File: src/rtl/io_timer.sv
// rtl/io_timer.sv - memory-mapped 16-bit timer with prescaler, compare match and atomic byte access
// Overflow flag/interrupt (STAT.OF, CTRL.OIE) exist only when IO_TIMER_OVERFLOW_IRQ_EN is defined.
module io_timer #(
  parameter logic [15:0] BASE_ADDR = 16'h1010
) (
  input  logic        clk,
  input  logic        rst,
  input  logic [15:0] dMemIOAddress,
  input  logic [7:0]  dMemIOIn,
  output logic [7:0]  dMemIOOut,
  input  logic        dMemIOWriteEn,
  input  logic        dMemIOReadEn,
  output logic        interrupt,
  input  logic        interrupt_clr
);

  localparam logic [2:0] OFF_CTRL  = 3'd0;
  localparam logic [2:0] OFF_CNT_L = 3'd1;
  localparam logic [2:0] OFF_CNT_H = 3'd2;
  localparam logic [2:0] OFF_CMP_L = 3'd3;
  localparam logic [2:0] OFF_CMP_H = 3'd4;
  localparam logic [2:0] OFF_STAT  = 3'd5;

`ifdef IO_TIMER_OVERFLOW_IRQ_EN
  localparam logic [5:0] CTRL_MASK = 6'h3F;
`else
  localparam logic [5:0] CTRL_MASK = 6'h37;
`endif

  logic [15:0] offset;
  logic        hit;
  logic [2:0]  reg_sel;
  logic        wr;
  logic        rd;
  logic        wr_ctrl;
  logic        wr_cnt_l;
  logic        wr_cnt_h;
  logic        wr_cmp_l;
  logic        wr_cmp_h;
  logic        wr_stat;

  logic [5:0]  ctrl;
  logic [15:0] cnt;
  logic [15:0] cmp;
  logic [7:0]  cnt_tmp;
  logic [7:0]  cmp_tmp;
  logic [7:0]  shadow;
  logic [7:0]  presc;
  logic [7:0]  presc_limit;
  logic        mf;
  logic        of_bit;
  logic        of_irq;
  logic        tick;
  logic        match;
  logic        mf_clr;
  logic [7:0]  rd_data;

  // Offset wraps below BASE_ADDR to a large value, so one compare covers both ends.
  assign offset   = dMemIOAddress - BASE_ADDR;
  assign hit      = (offset < 16'd6);
  assign reg_sel  = offset[2:0];
  assign wr       = dMemIOWriteEn & hit;
  assign rd       = dMemIOReadEn & hit;
  assign wr_ctrl  = wr & (reg_sel == OFF_CTRL);
  assign wr_cnt_l = wr & (reg_sel == OFF_CNT_L);
  assign wr_cnt_h = wr & (reg_sel == OFF_CNT_H);
  assign wr_cmp_l = wr & (reg_sel == OFF_CMP_L);
  assign wr_cmp_h = wr & (reg_sel == OFF_CMP_H);
  assign wr_stat  = wr & (reg_sel == OFF_STAT);

  always_comb begin
    presc_limit = 8'd0;
    case (ctrl[5:4])
      2'd0: presc_limit = 8'd0;
      2'd1: presc_limit = 8'd7;
      2'd2: presc_limit = 8'd63;
      default: presc_limit = 8'd255;
    endcase
  end

  assign tick   = ctrl[0] & (presc == presc_limit);
  assign match  = (cnt == cmp);
  assign mf_clr = interrupt_clr | (wr_stat & dMemIOIn[0]);

`ifdef IO_TIMER_OVERFLOW_IRQ_EN
  logic of_flag;
  logic wrap;

  assign wrap = tick & ~(match & ctrl[2]) & (cnt == 16'hFFFF);

  always_ff @(posedge clk) begin
    if (rst) begin
      of_flag <= 1'b0;
    end else if (wrap) begin
      of_flag <= 1'b1;
    end else if (interrupt_clr | (wr_stat & dMemIOIn[1])) begin
      of_flag <= 1'b0;
    end
  end

  assign of_bit = of_flag;
  assign of_irq = of_flag & ctrl[3];
`else
  assign of_bit = 1'b0;
  assign of_irq = 1'b0;
`endif

  always_comb begin
    rd_data = 8'h00;
    case (reg_sel)
      OFF_CTRL:  rd_data = {2'b00, ctrl};
      OFF_CNT_L: rd_data = cnt[7:0];
      OFF_CNT_H: rd_data = shadow;
      OFF_CMP_L: rd_data = cmp[7:0];
      OFF_CMP_H: rd_data = cmp[15:8];
      OFF_STAT:  rd_data = {6'b000000, of_bit, mf};
      default:   rd_data = 8'h00;
    endcase
  end

  always_ff @(posedge clk) begin
    if (rst) begin
      ctrl      <= 6'd0;
      cnt       <= 16'd0;
      cmp       <= 16'd0;
      cnt_tmp   <= 8'd0;
      cmp_tmp   <= 8'd0;
      shadow    <= 8'd0;
      presc     <= 8'd0;
      mf        <= 1'b0;
      dMemIOOut <= 8'h00;
      interrupt <= 1'b0;
    end else begin
      if (wr_ctrl)  ctrl    <= dMemIOIn[5:0] & CTRL_MASK;
      if (wr_cnt_l) cnt_tmp <= dMemIOIn;
      if (wr_cmp_l) cmp_tmp <= dMemIOIn;
      if (wr_cmp_h) cmp     <= {dMemIOIn, cmp_tmp};

      // A CPU commit to CNT overrides the tick in the same cycle.
      if (wr_cnt_h) begin
        cnt <= {dMemIOIn, cnt_tmp};
      end else if (tick) begin
        cnt <= (match & ctrl[2]) ? 16'd0 : cnt + 16'd1;
      end

      if (rd && (reg_sel == OFF_CNT_L)) shadow <= cnt[15:8];

      if (wr_ctrl || !ctrl[0] || tick) begin
        presc <= 8'd0;
      end else begin
        presc <= presc + 8'd1;
      end

      if (tick && match) begin
        mf <= 1'b1;
      end else if (mf_clr) begin
        mf <= 1'b0;
      end

      dMemIOOut <= rd ? rd_data : 8'h00;
      interrupt <= (mf & ctrl[1]) | of_irq;
    end
  end

endmodule

File: config.mk
export PLATFORM = asap7
export DESIGN_NAME = io_timer
export DESIGN_NICKNAME = d
export VERILOG_FILES = /design/src/rtl/io_timer.sv
export SDC_FILE = /design/constraint.sdc
export NUM_CORES = 1
export LEC_CHECK = 0
export ABC_CLOCK_PERIOD_IN_PS = 326
export BUFFER_PORTS_ARGS = -buffer_cell BUFx2_ASAP7_75t_R
export CORE_ASPECT_RATIO = 0.75
export CORE_MARGIN = 1.2
export CORE_UTILIZATION = 50
export CORNER = BC
export DETAILED_ROUTE_END_ITERATION = 6
export MAX_ROUTING_LAYER = M5
export PLACE_DENSITY = 0.7
export SYNTH_ARGS = -nofsm -noshare
export SYNTH_HDL_FRONTEND = slang
export SYNTH_SLANG_ARGS = --single-unit
export TNS_END_PERCENT = 10
File: constraint.sdc
# times in ps, capacitances in fF
create_clock -name clk -period 326 [get_ports clk]
set_clock_uncertainty 5 [all_clocks]
set_input_delay 48.9 -clock clk [delete_from_list [all_inputs] [get_ports clk]]
set_output_delay 48.9 -clock clk [all_outputs]
set_load 2 [all_outputs]
Yosys cells after proc, flatten, opt, wreduce, memory -nomap -nowiden

Cells that the tools add are included.

Magnitude comparators: 1
Eq/ne operators: 9
Mux-type cells: 7
Shift operators: 0
Divide/modulo/power cells: 0
Reduce and logical (&&, ||, !) cells: 11
Multiply operators: 0
Bitwise gates (word level): 14
Add/sub/neg operators: 3

Operators by type and width:

| operator                                             | count |
|---|---|
| 2-to-1 mux 16 bit                                    | 3 |
| case mux 8 bit (6 select lines)                      | 1 |
| case mux 8 bit (3 select lines)                      | 1 |
| adder 16 x 1 -> 16 bit (second input constant)       | 1 |
| == test 16 bit                                       | 1 |
| < comparator 16 x 3 -> 1 bit (second input constant) | 1 |
| subtractor 16 x 13 -> 16 bit (second input constant) | 1 |
| bitwise AND 1 bit                                    | 12 |
| adder 8 x 1 -> 8 bit (second input constant)         | 1 |
| == test 8 bit                                        | 1 |
| == test 3 x 2 -> 1 bit (second input constant)       | 2 |
| == test 3 bit (second input constant)                | 2 |
| nonzero test 2 bit                                   | 2 |
| OR reduction 2 bit                                   | 2 |
| == test 3 x 1 -> 1 bit (second input constant)       | 1 |
| logical NOT 3 bit                                    | 1 |
| == test 2 x 1 -> 1 bit (second input constant)       | 1 |
| == test 2 bit (second input constant)                | 1 |
| logical AND 1 bit                                    | 2 |
| logical NOT 2 bit                                    | 1 |
| logical OR 1 bit                                     | 2 |
| 2-to-1 mux 1 bit                                     | 2 |
| logical NOT 1 bit                                    | 1 |
| inverter 1 bit                                       | 1 |
| OR 1 bit                                             | 1 |

Register bits: 79
Memory bits (writable): 0
Input port bits: 29
Memory bits (read-only): 0
Memories: 0
Latch bits: 0
Word-level logic and storage cells: 55
Output and inout port bits: 9

Logic depth before layout (Yosys ltp)

Gate-level depths: netlist (run 1).

Depth in word-level cells: 8
Depth in mapped cells: 8
Depth with buffers taken out: 6

Least setup slack after synthesis (run 1)

OpenSTA, ideal clock, no wires.

Kind: input port to flip-flop
From: in dMemIOAddress[8]
To: reg cmp[2]
Stages on the path: 7
Path buffers: 2
Arrival time: 226.6 ps
Setup slack: 79.2 ps
Path through: OR4x1 > OR5x1 > BUFx3 > OR3x1 > BUFx2 > NAND2x1 > OA211x2

Longest elaborated chain between the ends: 4

Ends and longest elaborated chain:

| item                         | line | text |
|---|---|---|
| start, declared              | 8    | `input logic [15:0] dMemIOAddress,` |
| subtractor 16 x 13 -> 16 bit | 59   | `assign offset = dMemIOAddress - BASE_ADDR;` |
| < comparator 16 x 3 -> 1 bit | 60   | `assign hit = (offset < 16'd6);` |
| bitwise AND 1 bit            | 62   | `assign wr = dMemIOWriteEn & hit;` |
| bitwise AND 1 bit            | 68   | `assign wr_cmp_h = wr & (reg_sel == OFF_CMP_H);` |
| end signal, assigned         | 137  | `if (wr_cmp_h) cmp <= {dMemIOIn, cmp_tmp};` |
| end, declared                | 44   | `logic [15:0] cmp;` |

Every way passes these cells.
A chain may end at the register's enable or synchronous reset.

Final worst setup path (run 1)

From: reg cnt[2]
To: reg cnt[12]

Longest elaborated chain between the ends: 5

Ends and longest elaborated chain:

| item                                                           | line | text |
|---|---|---|
| start, declared                                                | 43   | `logic [15:0] cnt;` |
| start signal, assigned                                         | 141  | `cnt <= {dMemIOIn, cnt_tmp};` |
| start signal, assigned                                         | 143  | `cnt <= (match & ctrl[2]) ? 16'd0 : cnt + 16'd1;` |
| branches (longest 2 deep; another with adder 16 x 1 -> 16 bit) | --   |  |
| 2-to-1 mux 16 bit *                                            | 143  |  |
| 2-to-1 mux 16 bit *                                            | 142  | `end else if (tick) begin` |
| 2-to-1 mux 16 bit *                                            | 140  | `if (wr_cnt_h) begin` |

Every way passes the cells marked *. The select of a mux whose other input is x is not followed.

==> run metrics, run 1 <==
Placed Cells 556; hold buffer count at cts 0; placed wire-length estimate 995 um; Yosys warnings 1; Worst Path Max Fanout 15; CTS Root Cell BUFx4; fraction of layout cells with a size suffix above 1 40.2%; crit end category flop; sum of negative setup slack 0 ps; fmax roughly 3900 MHz; Final Hold Viols 0; Slowest Stage Delay on Critical Path 58 ps; # resized after CTS 0; worst min path class in2reg; first-pass GRT wire length 2100 um; PwrDens 10,800 nW/um^2; Netlist cell types 38; max-slew violation count 0; pin count of the biggest net entering global routing 57; die width between 15 and 20 um; status finished clean; Cells after Synth 476; # IOs 38; total setup buffers inserted after CTS 0; floorplan core area ~120 um^2; Final Instance Count excl. Fillers between 500 and 600; sw frac 23.6%; vias in the first global route 3,892; worst-margin pin slew between 100 and 150 ps; routability cong. 0.662; DRT M2 WL 587 um; drt total wl 1360 um; Place WS between 40 and 50 ps; clk sinks 79; CP required 368 ps; routed via count 4,573; Avg Cell Area, Syn 0.131 um^2; Comb pwr share 4.3%; H-tree levels 3; synthesis-to-finish area growth 8.49%; via density per instance 7.99; Seq/Total Area, Yosys 37.0%; nets about 530; TritonRoute pass-1 iters 4; Final ANT Viol Nets 0; CTS tree built; die area 184 um^2; Buf/Inv on CP 0; endpoints failing setup 0; clock-pin slew on the worst setup and hold paths between 20 and 25 ps; Die Y 12.1 um; most frequent cells in the layout 79 x DFFHQNx1, 60 x NAND2x1, 53 x OA211x2; M3 WL 594 um; syn_nets 505; WL/cell 2.38 um; normalized max-slew margin 64.4%; Worst Path Class, Setup reg2reg; M4 routed WL 162 um; min setup slack post-route between 70 and 80 ps; worst-case clock buffer depth 2; P_leak 44.8 nW; Tot GR Track Use 11.7%; sw power 0.172 mW; Crit-path slowest cell DFFHQNx1; number of port buffers 37; grt ovf 0; Worst-Skew Late Latency a little under 50 ps; clock power share 45.8%; power share of the sequential group 49.9%; Residual DRC 0; commonest non-fill, non-tap cell in the layout DFFHQNx1; Max-cap violations 0; Mapped Area between 60 and 70 um^2; total CTS buffers 9; fillers 635; worst-path cell chain XOR2x1 -> OR4x1 -> OR5x1 -> OR3x2 -> AO32x1 -> OA211x2; startpoint types flop; violation count after the first detailed-route iteration 115; Synth Register Bits 79; period utilisation layout 77.8%; peak supply drop 0.00429 V; n_diodes 0; CP delay by family, top simple AND/OR/NAND/NOR gates; Internal 0.554 mW; Critical Path AT 296 ps; row count 35; post-layout minimum cycle time 254 ps; Starting Density 51.4%; RSZ-0062 raised after global routing no
-- per-layer routing --
| metal | track usage (%) | part of all wire (%) |
|---|---|---|
| M7 | - | 0 |
| M4 | 2.88 | 12 |
| M2 | 24.1 | 43 |
| M6 | - | 0 |
| M5 | 1.69 | 1.4 |
| M3 | 15.5 | 44 |
-- power by group through the flow --
| stage | Clock (mW) | Sequential (mW) | Combinational (mW) |
|---|---|---|---|
| after floorplan | 0 | 0.377 | 0.0188 |
| after global placement | 0 | 0.377 | 0.0302 |
| after detailed placement | 0 | 0.377 | 0.0303 |
| final | 0.333 | 0.362 | 0.0309 |
| after CTS | 0.333 | 0.362 | 0.0306 |
| after global routing | 0.343 | 0.362 | 0.0321 |
-- final timing paths --
path                                     startpoint                   end  slack [ps]  cells after the start
worst min-delay path                            rst       mf$_SDFFE_PP0P_           6                      2
worst max-delay path            cnt[2]$_SDFFE_PP0P_  cnt[12]$_SDFFE_PP0P_          72                      6
worst min register to register      mf$_SDFFE_PP0P_  interrupt$_SDFF_PP0_          40                      2
worst max register to register  cnt[2]$_SDFFE_PP0P_  cnt[12]$_SDFFE_PP0P_          72                      6
-- stage by stage --
stage	hold slack (ps)	cell area, um^2	util (%)	total power [mW]
after global placement	39.5	64.8	53.6	0.408
after floorplan	37.0	62.2	-	0.396
final	5.52	67.5	55.8	0.726
after global routing	4.51	67.5	55.8	0.737
after detailed placement	40.6	64.8	53.6	0.408
after CTS	4.72	67.5	55.8	0.726
-- registers in the layout (all words and copies together), names as in the netlist --
| name | count |
|---|---|
| shadow | 8 |
| dMemIOOut | 8 |
| cnt_tmp | 8 |
| presc | 8 |
| cnt | 16 |
| cmp | 16 |
| cmp_tmp | 8 |
| mf | 1 |
| ctrl | 5 |
| interrupt | 1 |
-- synth_stat cells --
cell      number  area, um^2
OR2x2          8       0.700
XNOR2x2        4       0.642
INVx1         46        2.01
AO221x1        4       0.583
DFFHQNx1      79        23.0
OR5x1          7       0.816
OR4x2          3       0.350
AND5x1         1       0.117
AND4x1         7       0.714
XOR2x2        17        2.73
BUFx2         22        1.60
OA222x2        6        1.05
OR3x1         26        2.27
BUFx6f         2       0.292
OA211x2       53        6.18
OR3x4          1       0.131
AO32x1         6       0.700
AOI21x1        3       0.350
NOR2x1        10       0.875
AND4x2         1       0.117
NOR3x1         2       0.321
XNOR2x1        1       0.175
OAI21x1        7       0.816
XOR2x1         1       0.175
NOR3x2         1       0.292
BUFx3         11       0.962
AND3x1        13        1.14
NAND2x1       60        5.25
OAI22x1        1       0.146
AO21x1        11       0.962
OR5x2          1       0.131
AOI211x1       2       0.350
AND2x2        18        1.57
OR3x2          2       0.204
AOI221x1       1       0.204
OA21x2        18        1.84
OA22x2         8        1.17
OR4x1         12        1.22
-- cells by family (layout without fill, tap and decap cells) --
kind of cell	count (synthesis)	after routing	share of synthesized area (%)
AO/OA/AOI/OAI	120	120	23.1
AND/OR/NAND/NOR	173	173	26.1
flip-flops	79	79	37.0
XOR/XNOR	23	23	5.98
buffers and inverters	81	107	7.83
-- final cells by class --
class                           instances  area [um^2]  share of cell area (%)
Timing Repair Buffer                   45         3.40                    5.03
Inverter                               46         2.01                    2.98
Multi-Input combinational cell        316         34.3                    50.8
Tap cell                               70         2.04                    3.03
Clock inverter                          4        0.671                   0.994
Clock buffer                           12         2.03                    3.00
Sequential cell                        79         23.0                    34.1
No activity file was read; power rests on OpenSTA's default activity.
==> run 2: changes to the inputs <==
--- a/config.mk
+++ b/config.mk
@@ -5,7 +5,7 @@
 export SDC_FILE = /design/constraint.sdc
 export NUM_CORES = 1
 export LEC_CHECK = 0
-export ABC_CLOCK_PERIOD_IN_PS = 326
+export ABC_CLOCK_PERIOD_IN_PS = 230
 export BUFFER_PORTS_ARGS = -buffer_cell BUFx2_ASAP7_75t_R
 export CORE_ASPECT_RATIO = 0.75
 export CORE_MARGIN = 1.2
@@ -13,7 +13,7 @@
 export CORNER = BC
 export DETAILED_ROUTE_END_ITERATION = 6
 export MAX_ROUTING_LAYER = M5
-export PLACE_DENSITY = 0.7
+export PLACE_DENSITY = 0.73
 export SYNTH_ARGS = -nofsm -noshare
 export SYNTH_HDL_FRONTEND = slang
 export SYNTH_SLANG_ARGS = --single-unit
==> constraint.sdc (replaced) <==
# times in ps, capacitances in fF
create_clock -name clk -period 230 [get_ports clk]
set_clock_uncertainty 5 [all_clocks]
set_input_delay 34.5 -clock clk [delete_from_list [all_inputs] [get_ports clk]]
set_output_delay 34.5 -clock clk [all_outputs]
set_load 2 [all_outputs]
==> run metrics, run 2 (synthesis results as in run 1) <==
status finished clean (unchanged); Worst Path Class, Setup reg2reg (unchanged); Final ANT Viol Nets 0 (unchanged); startpoint types flop (unchanged); Internal 0.712 mW (was 0.554 mW); worst-case clock buffer depth 2 (unchanged); Final Cell Area 73.0 um^2 (was 67.5 um^2); Tot GR Track Use 12.4% (was 11.7%); CP required 271 ps (was 368 ps); Starting Density 51.4% (unchanged); layer with the highest usage M2 (unchanged); endpoints failing setup 0 (unchanged); Placed Instance Area 70.9 um^2 (was 64.8 um^2); M3 GRT Util 17.6% (was 15.5%); routing usage on M4 3.08% (was 2.88%); placed wire-length estimate 1070 um (was 995 um); HP Start dMemIOIn[3] (was rst); n_diodes 0 (unchanged); Die Y 12.1 um (unchanged); via density per instance 7.50 (was 7.99); floorplan core area 121 um^2 (unchanged); nets 591 (was 526); max-slew violation count 0 (unchanged); Max-cap violations 0 (unchanged); # IOs 38 (unchanged); number of port buffers 37 (unchanged); crit end category flop (unchanged); total CTS buffers 9 (unchanged); drt total wl 1430 um (was 1360 um); clock power share 40.2% (was 45.8%); fmax 4390 MHz (was 3940 MHz); worst-margin pin slew 86.5 ps (was 114 ps); sw frac 24.3% (was 23.6%); worst min path class in2reg (unchanged); die area 184 um^2 (unchanged); setup slack, reg-to-reg 2 ps (was 72 ps); die width 15.3 um (unchanged); Final Instance Count excl. Fillers 637 (was 572); first-pass GRT wire length 2230 um (was 2100 um); Critical Path AT 269 ps (was 296 ps); cells on worst reg2reg path 6 (unchanged); grt ovf 0 (unchanged); P_leak 54.8 nW (was 44.8 nW); Largest regs cmp (16), cnt (16) (unchanged); Comb pwr share 5.2% (was 4.3%); RSZ-0062 raised after global routing no (unchanged); vias in the first global route 4,312 (was 3,892); PwrDens 12,900 nW/um^2 (was 10,800 nW/um^2); reg2reg start cmp[11]$_SDFFE_PP0P_ (was cnt[2]$_SDFFE_PP0P_); TritonRoute pass-1 iters 4 (unchanged); row count 35 (unchanged); synthesis-to-finish area growth 17.4% (was 8.49%); peak supply drop 0.00495 V (was 0.00429 V); pin count of the biggest net entering global routing 46 (was 57); period utilisation layout 99.0% (was 77.8%); RR Endpoint cnt[6]$_SDFFE_PP0P_ (was cnt[12]$_SDFFE_PP0P_); H-tree levels 3 (unchanged); power share of the sequential group 54.6% (was 49.9%); sum of negative setup slack 0 ps (unchanged); WL/cell 2.24 um (was 2.38 um); post-layout minimum cycle time 228 ps (was 254 ps); fraction of layout cells with a size suffix above 1 47.8% (was 40.2%); Residual DRC 0 (unchanged); Worst Path Max Fanout 7 (was 15); routed via count 4,780 (was 4,573); Hold Path Sink cmp_tmp[3]$_SDFFE_PP0P_ (was mf$_SDFFE_PP0P_); sw power 0.229 mW (was 0.172 mW); Final Hold Viols 0 (unchanged); Worst-Skew Late Latency 48 ps (was 49 ps); routability cong. 0.665 (was 0.662); CTS Root Cell BUFx4 (unchanged); most frequent cells in the layout 74 x DFFHQNx1, 61 x BUFx3, 60 x NAND2x1 (was 79 x DFFHQNx1, 60 x NAND2x1, 53 x OA211x2); clk sinks 79 (unchanged); clock-pin slew on the worst setup and hold paths 21 ps (was 22 ps); M2 usage 23.8% (was 24.1%); Worst Hold Depth 2 (unchanged); CTS tree built (unchanged); violation count after the first detailed-route iteration 143 (was 115); normalized max-slew margin 73.0% (was 64.4%); commonest non-fill, non-tap cell in the layout DFFHQNx1 (unchanged); Placed Cells 619 (was 556)
run 2: cell count changes in the layout (fill, tap and decap cells not counted), sizes merged:
cell | previous run | this run
BUF | 57 | 120
CKINVDC | 1 | 0
OR3 | 29 | 30
INV | 49 | 51
run 2: routing by layer:
layer / wire length, um / up-vias
M1: - / 1863
M2: 587 / 2576
M3: 638 / 308
M4: 174 / 33
M5: 24 / 0
M6: 0 / 0
M7: 0 / -
run 2: what timing repair did:
| action | CTS | global route |
|---|---|---|
| setup buffers | 1 | 0 |
| resized for setup | 1 | 2 |
| hold buffers | 1 | 0 |
| hold endpoints to repair | 3 | 0 |
| cloned | 1 | 0 |
| endpoints found under the setup margin | 3 | 3 |
| pin swaps | 1 | 6 |
run 2: power by group through the flow:
| stage | clock [mW] | combinational, mW | sequential, mW |
|---|---|---|---|
| 2_1_floorplan | 0 | 0.0267 | 0.535 |
| 3_3_place_gp | 0 | 0.0474 | 0.535 |
| 3_5_place_dp | 0 | 0.0477 | 0.535 |
| 4_1_cts | 0.380 | 0.0483 | 0.514 |
| 5_1_grt | 0.393 | 0.0505 | 0.514 |
| 6_report | 0.379 | 0.0486 | 0.514 |
run 2: worst max path at each step:
stage                              start              endpoint  slack [ps]
finish              cmp[11]$_SDFFE_PP0P_   cnt[6]$_SDFFE_PP0P_           2
floorplan            cnt[3]$_SDFFE_PP0P_  cnt[14]$_SDFFE_PP0P_          -8
global route         cnt[3]$_SDFFE_PP0P_  cnt[14]$_SDFFE_PP0P_         0.1
detailed placement      dMemIOAddress[8]   cnt[1]$_SDFFE_PP0P_         -10
CTS                  cnt[4]$_SDFFE_PP0P_  cnt[14]$_SDFFE_PP0P_       0.009
global placement        dMemIOAddress[8]  cnt[10]$_SDFFE_PP0P_         -10
run 2: final cells by class:
cell class	count	area (um^2)
inverters	46	2.01
clock buffers	11	1.47
fillers	602	47.9
multi-input cells	317	34.4
flip-flops and latches	79	23.1
well taps	70	2.04
clock inverters	5	0.452
repair buffers	109	9.56
run 2: per-stage QoR:
step / hold WS, ps / power, mW / setup slack, ps / util (%)
after floorplan: 37.0 / 0.562 / -7.92 / -
after global placement: 41.0 / 0.582 / -10.0 / 58.6
after detailed placement: 40.7 / 0.583 / -10.4 / 58.6
after CTS: 2.30 / 0.942 / 0.00858 / 60.4
after global routing: 1.24 / 0.957 / 0.108 / 60.4
final: 3.33 / 0.941 / 2.28 / 60.4
run 2: critical path: stages, from the launching register on:
cell and delay, ps:
DFFHQNx1 48, XOR2x2 25, OR4x1 27, OR5x1 35, OR3x2 35, AO32x1 24, OA211x2 25
==> run 3: changes to the inputs <==
--- a/config.mk
+++ b/config.mk
@@ -6,7 +6,7 @@
 export NUM_CORES = 1
 export LEC_CHECK = 0
 export ABC_CLOCK_PERIOD_IN_PS = 230
-export BUFFER_PORTS_ARGS = -buffer_cell BUFx2_ASAP7_75t_R
+export BUFFER_PORTS_ARGS = -buffer_cell BUFx4_ASAP7_75t_R
 export CORE_ASPECT_RATIO = 0.75
 export CORE_MARGIN = 1.2
 export CORE_UTILIZATION = 50
==> run metrics, run 3 (synthesis results as in run 1) <==
M3 WL 653 um (was 638 um); synthesis-to-finish area growth 19.2% (was 17.4%); RR Endpoint cnt[6]$_SDFFE_PP0P_ (unchanged); clk sinks 79 (unchanged); post-layout minimum cycle time 231 ps (was 228 ps); CTS Root Cell BUFx4 (unchanged); period utilisation layout 100% (was 99.0%); fmax 4340 MHz (was 4390 MHz); Power, Total 0.909 mW (was 0.941 mW); Worst Path Max Fanout 7 (unchanged); pin count of the biggest net entering global routing 40 (was 46); Final Hold Viols 0 (unchanged); placed wire-length estimate 1100 um (was 1070 um); CTS tree built (unchanged); Final ANT Viol Nets 0 (unchanged); H-tree levels 3 (unchanged); P_leak 56.5 nW (was 54.8 nW); vias in the first global route 4,403 (was 4,312); Critical Path AT 271 ps (was 269 ps); min setup slack post-route -0.552 ps (was 2.28 ps); Max-cap violations 0 (unchanged); peak supply drop 0.00384 V (was 0.00495 V); routability cong. 0.682 (was 0.665); Residual DRC 0 (unchanged); setup slack, reg-to-reg -0.6 ps (was 2 ps); grt ovf 0 (unchanged); WL/cell 2.28 um (was 2.24 um); M4 routed WL 199 um (was 174 um); die width 15.3 um (unchanged); nets 594 (was 591); TritonRoute pass-1 iters 4 (unchanged); Die Y 12.1 um (unchanged); n_diodes 0 (unchanged); reg2reg start cnt[3]$_SDFFE_PP0P_ (was cmp[11]$_SDFFE_PP0P_); most frequent cells in the layout 75 x DFFHQNx1, 63 x BUFx3, 60 x NAND2x1 (was 74 x DFFHQNx1, 61 x BUFx3, 60 x NAND2x1); PwrDens 12,300 nW/um^2 (was 12,900 nW/um^2); first-pass GRT wire length 2290 um (was 2230 um); via density per instance 7.49 (was 7.50); worst-case clock buffer depth 2 (unchanged); status finished, violations left (was finished clean); total CTS buffers 9 (unchanged); Starting Density 51.4% (unchanged); CP required 270 ps (was 271 ps); Worst Hold Depth 3 (was 2); hold_ws 6.40 ps (was 3.33 ps); DRT M2 WL 583 um (was 587 um); max-slew violation count 0 (unchanged); normalized max-slew margin 76.3% (was 73.0%); # IOs 38 (unchanged); Worst Path Class, Setup reg2reg (unchanged); Hold Path Sink mf$_SDFFE_PP0P_ (was cmp_tmp[3]$_SDFFE_PP0P_); violation count after the first detailed-route iteration 126 (was 143); routed via count 4,783 (was 4,780); RSZ-0062 raised after global routing yes (was no); clock-pin slew on the worst setup and hold paths 19 ps (was 21 ps); floorplan core area 121 um^2 (unchanged); row count 35 (unchanged); die area 184 um^2 (unchanged); crit end category flop (unchanged); Worst-Skew Late Latency 48 ps (about the same); number of port buffers 37 (unchanged); fraction of layout cells with a size suffix above 1 47.8% (about the same); cells on worst reg2reg path 6 (unchanged); startpoint types flop (unchanged); failing checks negative setup slack; Tot GR Track Use 12.7% (was 12.4%); worst min path class in2reg (unchanged); DR top layer M5 (unchanged); endpoints failing setup 2 (was 0); commonest non-fill, non-tap cell in the layout DFFHQNx1 (unchanged); Largest regs cmp (16), cnt (16) (unchanged); worst-margin pin slew 75.9 ps (was 86.5 ps); HP Start rst (was dMemIOIn[3]); drt total wl 1460 um (was 1430 um); Place WS -15.8 ps (was -10.4 ps)
run 3: changes by cell type in the layout (fill, tap and decap cells not counted), sizes merged:
cell	before	now
BUF	120	123
INV	51	50
run 3: worst max-delay path by stage:
stage,startpoint,end,slack (ps),cells past startpoint
after floorplan,cnt[3]$_SDFFE_PP0P_,cnt[14]$_SDFFE_PP0P_,-8,6
after global placement,dMemIOAddress[8],cnt[1]$_SDFFE_PP0P_,-14,7
after detailed placement,dMemIOAddress[8],cnt[0]$_SDFFE_PP0P_,-16,8
after CTS,cnt[4]$_SDFFE_PP0P_,cnt[14]$_SDFFE_PP0P_,-0.8,6
after global routing,cnt[3]$_SDFFE_PP0P_,cnt[14]$_SDFFE_PP0P_,-2,6
final,cnt[3]$_SDFFE_PP0P_,cnt[6]$_SDFFE_PP0P_,-0.6,6
run 3: layout make-up:
type	count	area (um^2)
clock buffer	11	1.27
clock inverter	4	0.350
fill	653	46.8
inverter	46	2.01
multi-input combinational	317	34.4
sequential	79	23.1
tap	70	2.04
timing repair buffer	112	11.0
run 3: power breakdown:
group | switching, mW | total (mW) | internal, mW
Clock | 0.193 | 0.338 | 0.145
Sequential | 0.00000560 | 0.514 | 0.514
Combinational | 0.0277 | 0.0563 | 0.0285
run 3: worst max-delay path: stages, from the launching register on:
cell and delay, ps:
DFFHQNx2 52, XOR2x2 23, OR4x1 27, OR5x1 35, OR3x2 35, AO32x1 24
OA211x2 25
run 3: timing repair:
action | 4_1_cts | 5_1_grt
endpoints found under the setup margin | 5 | 6
hold buffers | 1 | 0
resized for setup | 1 | 1
cloned | 1 | 0
setup buffers | 1 | 2
pin swaps | 1 | 4
endpoints found under the hold margin | 3 | 0
run 3: routing by layer:
layer,vias to the layer above,global-route usage [%]
M4,22,3.27
M7,-,-
M6,0,-
M1,1867,-
M3,346,17.7
M5,0,1.55
M2,2548,24.9
run 3: stage by stage:
stage | utilization (%) | instance area (um^2) | cells | setup TNS [ps]
after floorplan | - | 62.2 | 476 | -61.8
after detailed placement | 59.6 | 72.0 | 619 | -467
after global routing | 61.3 | 74.1 | 639 | -5.85
after CTS | 61.1 | 73.9 | 637 | -0.760
final | 61.3 | 74.1 | 639 | -0.586
after global placement | 59.6 | 72.0 | 619 | -426
